### config.mk
export PLATFORM = ihp-sg13g2
export DESIGN_NAME = step_enable_gen
export DESIGN_NICKNAME = d
export VERILOG_FILES = /design/src/rtl/step_pkg.sv /design/src/rtl/step_enable_gen_sync_2ff.sv /design/src/rtl/step_enable_gen.sv
export SDC_FILE = /design/constraint.sdc
export NUM_CORES = 1
export LEC_CHECK = 0
export ABC_AREA = 1
export BUFFER_PORTS_ARGS = -buffer_cell sg13g2_buf_2
export CORE_ASPECT_RATIO = 1.1
export CORE_UTILIZATION = 40
export CTS_BUF_LIST = sg13g2_buf_8
export DETAILED_ROUTE_END_ITERATION = 16
export GPL_ROUTABILITY_DRIVEN = 0
export PLACE_DENSITY = 0.71
export SLEW_MARGIN = 25
export SYNTH_ARGS = -nofsm -noshare
export SYNTH_HDL_FRONTEND = slang
export SYNTH_SLANG_ARGS = --single-unit
### constraint.sdc
create_clock -name sys_clk -period 1.7 [get_ports sys_clk]
set_input_delay 0.085 -clock sys_clk [delete_from_list [all_inputs] [get_ports sys_clk]]
set_output_delay 0.085 -clock sys_clk [all_outputs]
set_load 0.02 [all_outputs]
### src/rtl/step_pkg.sv
// Shared types and constants for the step/free-run clock-enable generator.
package step_pkg;

  typedef enum logic [1:0] {
    IDLE   = 2'd0,
    QUAL   = 2'd1,
    COMMIT = 2'd2
  } db_state_t;

  localparam int          CNT_W_DEFAULT = 25;
  localparam logic [24:0] DEBOUNCE_HW   = 25'd1000000;
  localparam logic [24:0] DEBOUNCE_SIM  = 25'd2;

endpackage

### src/rtl/step_enable_gen_sync_2ff.sv
// Two-flop synchronizer with asynchronous active-low reset (module sync_2ff).
module sync_2ff (
  input  logic clk,
  input  logic rst_n,
  input  logic d,
  output logic q
);

  logic r_meta;
  logic r_sync;

  always_ff @(posedge clk or negedge rst_n) begin
    if (!rst_n) begin
      r_meta <= 1'b0;
      r_sync <= 1'b0;
    end else begin
      r_meta <= d;
      r_sync <= r_meta;
    end
  end

  assign q = r_sync;

endmodule

### src/rtl/step_enable_gen.sv
// Debounced single-step / free-run clock-enable generator for the MIPS core on sys_clk.
// Optional `define STEP_COUNT_EN adds a 16-bit wrapping count of issued enables.
module step_enable_gen
  import step_pkg::*;
#(
  parameter int               CNT_W           = CNT_W_DEFAULT,
  parameter logic [CNT_W-1:0] DEBOUNCE_CYCLES = CNT_W'(DEBOUNCE_HW),
  parameter logic [CNT_W-1:0] RUN_DIV         = CNT_W'(2)
) (
  input  logic        sys_clk,
  input  logic        rst_n,
  input  logic        step_in,
  input  logic        run_mode,
  input  logic        hold,
  output logic        cpu_en,
  output logic        step_level,
  output logic        busy
`ifdef STEP_COUNT_EN
  ,
  output logic [15:0] step_count
`endif
);

  // A zero setting behaves as one; *_LAST is the terminal count value.
  localparam logic [CNT_W-1:0] DB_LAST  =
    (DEBOUNCE_CYCLES == '0) ? '0 : DEBOUNCE_CYCLES - CNT_W'(1);
  localparam logic [CNT_W-1:0] DIV_LAST =
    (RUN_DIV == '0) ? '0 : RUN_DIV - CNT_W'(1);

  logic w_raw_step;
  logic w_run_s;

  sync_2ff u_sync_step (
    .clk   (sys_clk),
    .rst_n (rst_n),
    .d     (step_in),
    .q     (w_raw_step)
  );

  sync_2ff u_sync_run (
    .clk   (sys_clk),
    .rst_n (rst_n),
    .d     (run_mode),
    .q     (w_run_s)
  );

  db_state_t        r_state;
  logic [CNT_W-1:0] r_db_cnt;
  logic             r_step_level;
  logic             r_busy;
  logic [CNT_W-1:0] w_db_cnt_inc;
  logic             w_commit_rise;

  assign w_db_cnt_inc  = r_db_cnt + CNT_W'(1);
  assign w_commit_rise = (r_state == COMMIT) && w_raw_step && !r_step_level;

  // Debounce: the detecting cycle counts as the first stable cycle.
  always_ff @(posedge sys_clk or negedge rst_n) begin
    if (!rst_n) begin
      r_state      <= IDLE;
      r_db_cnt     <= '0;
      r_step_level <= 1'b0;
      r_busy       <= 1'b0;
    end else begin
      case (r_state)
        IDLE: begin
          if (w_raw_step != r_step_level) begin
            r_busy   <= 1'b1;
            r_db_cnt <= '0;
            r_state  <= (DB_LAST == '0) ? COMMIT : QUAL;
          end
        end
        QUAL: begin
          if (w_raw_step == r_step_level) begin
            r_busy   <= 1'b0;
            r_db_cnt <= '0;
            r_state  <= IDLE;
          end else begin
            r_db_cnt <= w_db_cnt_inc;
            if (w_db_cnt_inc == DB_LAST) begin
              r_state <= COMMIT;
            end
          end
        end
        COMMIT: begin
          r_step_level <= w_raw_step;
          r_busy       <= 1'b0;
          r_db_cnt     <= '0;
          r_state      <= IDLE;
        end
        default: begin
          r_busy   <= 1'b0;
          r_db_cnt <= '0;
          r_state  <= IDLE;
        end
      endcase
    end
  end

  logic             r_run_prev;
  logic             r_pending;
  logic             r_cpu_en;
  logic [CNT_W-1:0] r_div_cnt;
  logic             w_mode_edge;
  logic             w_step_fire;

  assign w_mode_edge = w_run_s ^ r_run_prev;
  // Blocking on r_cpu_en keeps single-step strobes at least one cycle apart.
  assign w_step_fire = r_pending && !hold && !r_cpu_en;

  always_ff @(posedge sys_clk or negedge rst_n) begin
    if (!rst_n) begin
      r_run_prev <= 1'b0;
      r_pending  <= 1'b0;
      r_cpu_en   <= 1'b0;
      r_div_cnt  <= '0;
    end else begin
      r_run_prev <= w_run_s;
      if (w_mode_edge) begin
        r_pending <= 1'b0;
        r_cpu_en  <= 1'b0;
        r_div_cnt <= '0;
      end else if (w_run_s) begin
        r_pending <= 1'b0;
        if (hold) begin
          r_cpu_en <= 1'b0;
        end else if (r_div_cnt == DIV_LAST) begin
          r_cpu_en  <= 1'b1;
          r_div_cnt <= '0;
        end else begin
          r_cpu_en  <= 1'b0;
          r_div_cnt <= r_div_cnt + CNT_W'(1);
        end
      end else begin
        r_div_cnt <= '0;
        r_cpu_en  <= w_step_fire;
        r_pending <= w_commit_rise | (r_pending & ~w_step_fire);
      end
    end
  end

`ifdef STEP_COUNT_EN
  logic [15:0] r_step_count;

  always_ff @(posedge sys_clk or negedge rst_n) begin
    if (!rst_n) begin
      r_step_count <= '0;
    end else if (r_cpu_en) begin
      r_step_count <= r_step_count + 16'd1;
    end
  end

  assign step_count = r_step_count;
`endif

  assign cpu_en     = r_cpu_en;
  assign step_level = r_step_level;
  assign busy       = r_busy;

endmodule

==> flow_summary.json, run 1 <==
{
  "cpMostUsedCell": "nor2_2",
  "pre_cts_ws_ns": -0.165,
  "synth_seq_cells": 61,
  "worstPathArrival_ns": 2.00,
  "grt_overflow": 0,
  "synth_top_area_share_pct": 52.6,
  "seqPwrFrac_pct": 58.0,
  "route.detailed.drc": 0,
  "grt_max_degree": 17,
  "worst_path_max_delay_cell": "dfrbpq_2",
  "max_freq_mhz": 528,
  "fin_worst_skew_ns": 0.00819,
  "power_frac_clock_pct": 33.3,
  "dr.pass1.iters": 4,
  "cts_made_buffers": 17,
  "start_kind": "flop",
  "status": "complete, but fails checks",
  "hold_path.class": "primary input to async pin",
  "clock_latency_ns": 0.22,
  "fillers": 766,
  "clk_pin_slew_ns": 0.03,
  "viasPerCell": 5.76,
  "slew_violations": 0,
  "cp_max_fo": 5,
  "p_comb_share_pct": 8.7,
  "final_cells": 530,
  "ys_types": 24,
  "violations": "fanout limit, setup timing",
  "grt_pass1_wl_um": 17500,
  "die_w_um": 149,
  "synth_fp_nets": 390,
  "cts_buffer_depth": 2,
  "worst_ep_required_time_ns": 1.81,
  "fp.dieH_um": 160,
  "finalCritPeriodShare_pct": 112,
  "fin_nets": 523,
  "yosys-top-cells-area": "dfrbpq_1 (53%), nand2_1 (6.5%), nor2_1 (6.5%)",
  "dr_wl_metal4_um": 525,
  "slew_headroom_pct": 88.7,
  "route.layer.metal2.wl_um": 5670,
  "wl_per_cell_um": 19.5,
  "syn_area_per_cell_um2": 14.8,
  "drv_fanout": 1,
  "fp.coreArea_um2": 13700,
  "hold_viol_final": 0,
  "irDropWorstVdd_uv": 5790,
  "route.metal3.wl_um": 4160,
  "die-area_um2": 23800,
  "setup_viol": 13,
  "setup_slack_ns": -0.196,
  "cts_tree": "built",
  "h-tree-depth": 4,
  "ios": 8,
  "drive_above_1_share_pct": 15.5,
  "ys_warn_count": 1,
  "grt_antenna_before_repair": 0,
  "diodes": 0,
  "tap_cells": 0,
  "clock-sinks": 61,
  "tns_ns": -1.43,
  "io_buffers": 7,
  "worstMarginPinSlew_ns": 0.284,
  "hpwl_um": 7150,
  "synth_top_cell_by_area": "dfrbpq_1",
  "root_buffer": "buf_8",
  "grt_pass1_vias": 2986,
  "rsz0062_at_grt": "yes",
  "cpPeakStageDelay_ns": 0.19,
  "dpl.cell_count": 459,
  "placementRows": 32,
  "total_power_mw": 3.56,
  "switching_share_pct": 18.8,
  "switchingPower_mw": 0.668,
  "power.leakage_nw": 447,
  "path_class": "flop to flop",
  "synth_area_um2": 5690,
  "period_needed_ns": 1.90,
  "largestRegisters": "r_db_cnt: 25 flops, r_div_cnt: 25 flops, r_state: 2 flops",
  "syn_to_final_growth_pct": 26.0,
  "ant_nets": 0,
  "power_density_nw_per_um2": 496,
  "intPower_mw": 2.89,
  "initial_utilization_pct": 41.5,
  "vias": 3053,
  "first_iter_violations": 176,
  "worstPathCellList": "nand3_1 > nor2_2 > nand2_2 > nor2_2 > nand2_2 > nor2_2 > nand2_2 > nor4_2 > nand3_1 > nor2_2 > nand4_1 > nor2_2 > nand2b_1 > nor3_2 > nand3_1 > nand2_1 > nor2_1",
  "synth_cells": 385,
  "final_util_pct": 52.3,
  "grtUsageTotal_pct": 6.28,
  "routed_wl_um": 10400,
  "yosysSeqAreaShare_pct": 52.6,
  "endpoint_kind": "flop",
  "maxCapViolCount": 0
}
## cell usage after synthesis (all sizes together)
cell and number:
dfrbpq 61, nor2 57, inv 56, nand2 56, o21ai 38, nor3 32
nand3 24, a21oi 17, nand4 10, buf 7, xnor2 7, nor4 5
nor2b 4, and3 3, nand2b 3, nand3b 3, mux2 1, xor2 1
## kinds of logic after synthesis
group / Yosys count / synth area share, %
flops: 61 / 52.6
compound gates: 55 / 8.77
mux: 1 / 0.319
simple gates: 197 / 30.0
buf+inv: 63 / 6.29
xor+xnor: 8 / 2.04
## critical path: cells and delay by family (launching register included)
kind	cells	cell delay [ns]
DFF	1	0.19
and+or+nand+nor	17	1.59
## repair_timing
action                     CTS  global route
gates resized for setup     11            19
hold buffers                 2             0
gates cloned                 0             0
setup buffers               35            14
hold endpoints to repair     2             0
pin swaps                   12            18
setup endpoints to repair   12            20
## layout by cell type, fill, tap and decap left out
cell type	count
xor2_1	1
nor4_2	1
mux2_1	1
buf_2	15
nor3_2	8
dfrbpq_2	7
o21ai_1	38
a21oi_1	17
nor2b_2	1
inv_1	67
and3_1	3
nor4_1	4
buf_4	1
nor3_1	24
buf_8	17
nand2b_2	1
nand3_1	24
nand2_2	13
nand2_1	43
dfrbpq_1	54
nand2b_1	2
inv_2	3
nor2b_1	3
nor2_1	42
xnor2_1	7
nand3b_1	3
dlygate4sd3_1	2
nor2_2	15
buf_1	103
nand4_1	10
## per-stage QoR
step / area [um2] / hold slack (ns)
2_1_floorplan: 5700 / 0.117
3_3_place_gp: 6260 / 0.176
3_5_place_dp: 6260 / 0.177
4_1_cts: 7060 / 0.0856
5_1_grt: 7160 / 0.0884
6_report: 7160 / 0.103
## final timing paths
path | from | endpoint | slack (ns) | depth (start not counted)
max in group asynchronous | rst_n | r_div_cnt[5] | 1.06 | 3
min | rst_n | r_db_cnt[21] | 0.10 | 1
min in group sys_clk | hold | r_div_cnt[22] | 0.14 | 4
min reg2reg | u_sync_step.r_meta | u_sync_step.q | 0.19 | 0
max reg2reg | r_div_cnt[2] | r_div_cnt[24] | -0.20 | 17
max | r_div_cnt[2] | r_div_cnt[24] | -0.20 | 17
## power groups by stage
stage	clock [mW]	combinational (mW)	sequential [mW]
after floorplan	0	0.147	2.09
after global placement	0	0.288	2.08
after detailed placement	0	0.290	2.08
after CTS	1.21	0.308	2.06
after global routing	1.28	0.349	2.07
final	1.19	0.308	2.06
## final cells by class
cell class / count / area [um2] / share of cell area (%)
flip-flops and latches: 61 / 3000 / 41.9
multi-input cells: 261 / 2440 / 34.1
repair buffers: 121 / 931 / 13.0
clock buffers: 17 / 401 / 5.60
inverters: 56 / 310 / 4.33
clock inverters: 14 / 76.2 / 1.06
## routing by layer
layer | part of all wire [%] | vias to the layer above | global-route usage (%)
Metal1 | - | 1593 | -
Metal2 | 55 | 1367 | 16.3
Metal3 | 40 | 93 | 9.37
Metal4 | 5.1 | 0 | 0.151
Metal5 | 0 | - | 0
Note: power is estimated with default switching activity, not from simulation.
==> run 2: changes to the inputs <==
--- a/config.mk
+++ b/config.mk
@@ -13,6 +13,7 @@
 export DETAILED_ROUTE_END_ITERATION = 16
 export GPL_ROUTABILITY_DRIVEN = 0
 export PLACE_DENSITY = 0.71
+export SETUP_SLACK_MARGIN = 0.5
 export SLEW_MARGIN = 25
 export SYNTH_ARGS = -nofsm -noshare
 export SYNTH_HDL_FRONTEND = slang
==> run 2 against run 1 <==
The run still ends with fanout limit, setup timing unresolved. Clock skew down 0.0028 ns. Clock power about the same. Non-clock buffer count up 17. Critical path type unchanged.
==> flow_summary.json, run 2 (synthesized netlist as in run 1, its figures left out) <==
{
  "final_cell_mix": "buf_1 (105), inv_1 (64), dfrbpq_1 (55), nor2_1 (40), o21ai_1 (38)",
  "maxCapViolCount": 0,
  "cp_top_family": "simple AND/OR/NAND/NOR gates",
  "drv_fanout": 1,
  "grt_antenna_before_repair": 0,
  "total_power_mw": 3.58,
  "viasPerCell": 5.73,
  "hold_viol_final": 0,
  "hold_path.class": "primary input to async pin",
  "clock-sinks": 61,
  "slew_headroom_pct": 87.2,
  "cts_made_buffers": 17,
  "worst_path_max_delay_cell": "dfrbpq_2",
  "route.layer.metal2.wl_um": 6440,
  "drive_above_1_share_pct": 22.1,
  "die-area_um2": 23800,
  "fp.dieH_um": 160,
  "worstMarginPinSlew_ns": 0.321,
  "regArea_um2": 3000,
  "grt_max_degree": 17,
  "io_buffers": 7,
  "endpoint_kind": "flop",
  "largestRegisters": "r_db_cnt: 25 flops, r_div_cnt: 25 flops, r_state: 2 flops",
  "power_density_nw_per_um2": 480,
  "dr_wl_metal4_um": 639,
  "cp_max_fo": 5,
  "finalCritPeriodShare_pct": 113,
  "fin_worst_skew_ns": 0.00540,
  "grt_pass1_wl_um": 17700,
  "ant_nets": 0,
  "crit_buf_inv": 2,
  "placementRows": 32,
  "tns_ns": -2.56,
  "irDropWorstVdd_uv": 16200,
  "period_needed_ns": 1.92,
  "clk_pin_slew_ns": 0.03,
  "holdWs_ns": 0.0975,
  "root_buffer": "buf_8",
  "path_class": "flop to flop",
  "final_common_cell": "buf_1",
  "start_kind": "flop",
  "dpl.cell_count": 455,
  "violations": "fanout limit, setup timing",
  "power.leakage_nw": 432,
  "grtUsageTotal_pct": 6.40,
  "hpwl_um": 7170,
  "rsz0062_at_grt": "yes",
  "die_w_um": 149,
  "initial_utilization_pct": 41.5,
  "worst_ep_required_time_ns": 1.80,
  "cts_tree": "built",
  "clock_latency_ns": 0.22,
  "wl_per_cell_um": 20.4,
  "diodes": 0,
  "multiInputGateArea_um2": 2540,
  "cpPeakStageDelay_ns": 0.18,
  "route.detailed.drc": 0,
  "cpMostUsedCell": "nor2_2",
  "tap_cells": 0,
  "final_util_pct": 54.3,
  "grt_overflow": 0,
  "slew_violations": 0,
  "cts_buffer_depth": 2,
  "fillers": 755,
  "vias": 3140,
  "setup_viol": 19,
  "status": "complete, but fails checks",
  "worstPathCellList": "nand3_1 > nor2_2 > nand2_2 > nor2_2 > nand2_2 > nor2_2 > nand2_2 > nor4_2 > nand3_1 > nor2_2 > nand4_1 > nor2_2 > nand2b_1 > nor3_2 > buf_1 > buf_1 > nor3_1",
  "syn_to_final_growth_pct": 31.0,
  "max_freq_mhz": 522,
  "fin_nets": 540,
  "ios": 8,
  "route.metal3.wl_um": 4110,
  "fp.coreArea_um2": 13700,
  "grt_pass1_vias": 3021,
  "worstPathArrival_ns": 2.01,
  "final_cells": 548,
  "routed_wl_um": 11200,
  "dr.pass1.iters": 5,
  "setup_slack_ns": -0.217,
  "h-tree-depth": 4,
  "first_iter_violations": 246
}
## run 2: cell count changes in the layout (fill, tap and decap cells not counted), moves of 3 or more
cell / change
inv_1: -3
buf_2: +13
inv_2: +4
nor3_1: -4
nand2_2: +12
nor3_2: +4
nand2_1: -12
## run 2: metal layers
layer	track usage (%)	up-vias	share of wire (%)
Metal4	0	0	5.7
Metal1	-	1623	-
Metal3	8.96	109	37
Metal5	0	-	0
Metal2	17.5	1408	58
## run 2: cell type report
| class | instances | area share, % |
|---|---|---|
| Clock inverter | 15 | 1.10 |
| Inverter | 56 | 4.26 |
| Clock buffer | 17 | 5.38 |
| Sequential cell | 61 | 40.3 |
| Multi-Input combinational cell | 261 | 34.1 |
| Timing Repair Buffer | 138 | 14.9 |
## run 2: through the flow
step / area [um2] / worst slack, ns
final: 7450 / -0.217
after global routing: 7450 / -0.386
after CTS: 7120 / -0.106
after detailed placement: 6240 / -0.146
after global placement: 6240 / -0.0717
after floorplan: 5710 / -0.104
## run 2: worst paths after layout
path	slack, ns	end	cells after the start	startpoint
setup / recovery	-0.22	r_div_cnt[22]	17	r_div_cnt[0]
hold / removal	0.1	busy	1	rst_n
setup reg to reg	-0.22	r_div_cnt[22]	17	r_div_cnt[0]
hold reg to reg	0.19	u_sync_step.q	0	u_sync_step.r_meta
max in group asynchronous	1.10	r_db_cnt[9]	3	rst_n
min in group sys_clk	0.13	r_div_cnt[6]	3	hold
## run 2: where the power goes
group | internal (mW) | switching (mW) | total [mW]
registers | 2.04 | 0.0281 | 2.06
logic | 0.106 | 0.213 | 0.319
clock network | 0.752 | 0.443 | 1.20
total | 2.89 | 0.684 | 3.58
## run 2: timing repair
action / in CTS / in global routing
endpoints found under the hold margin: 2 / 0
endpoints found under the setup margin: 39 / 44
setup buffers: 43 / 16
resized for setup: 16 / 55
hold buffers: 2 / 0
pin swaps: 9 / 13
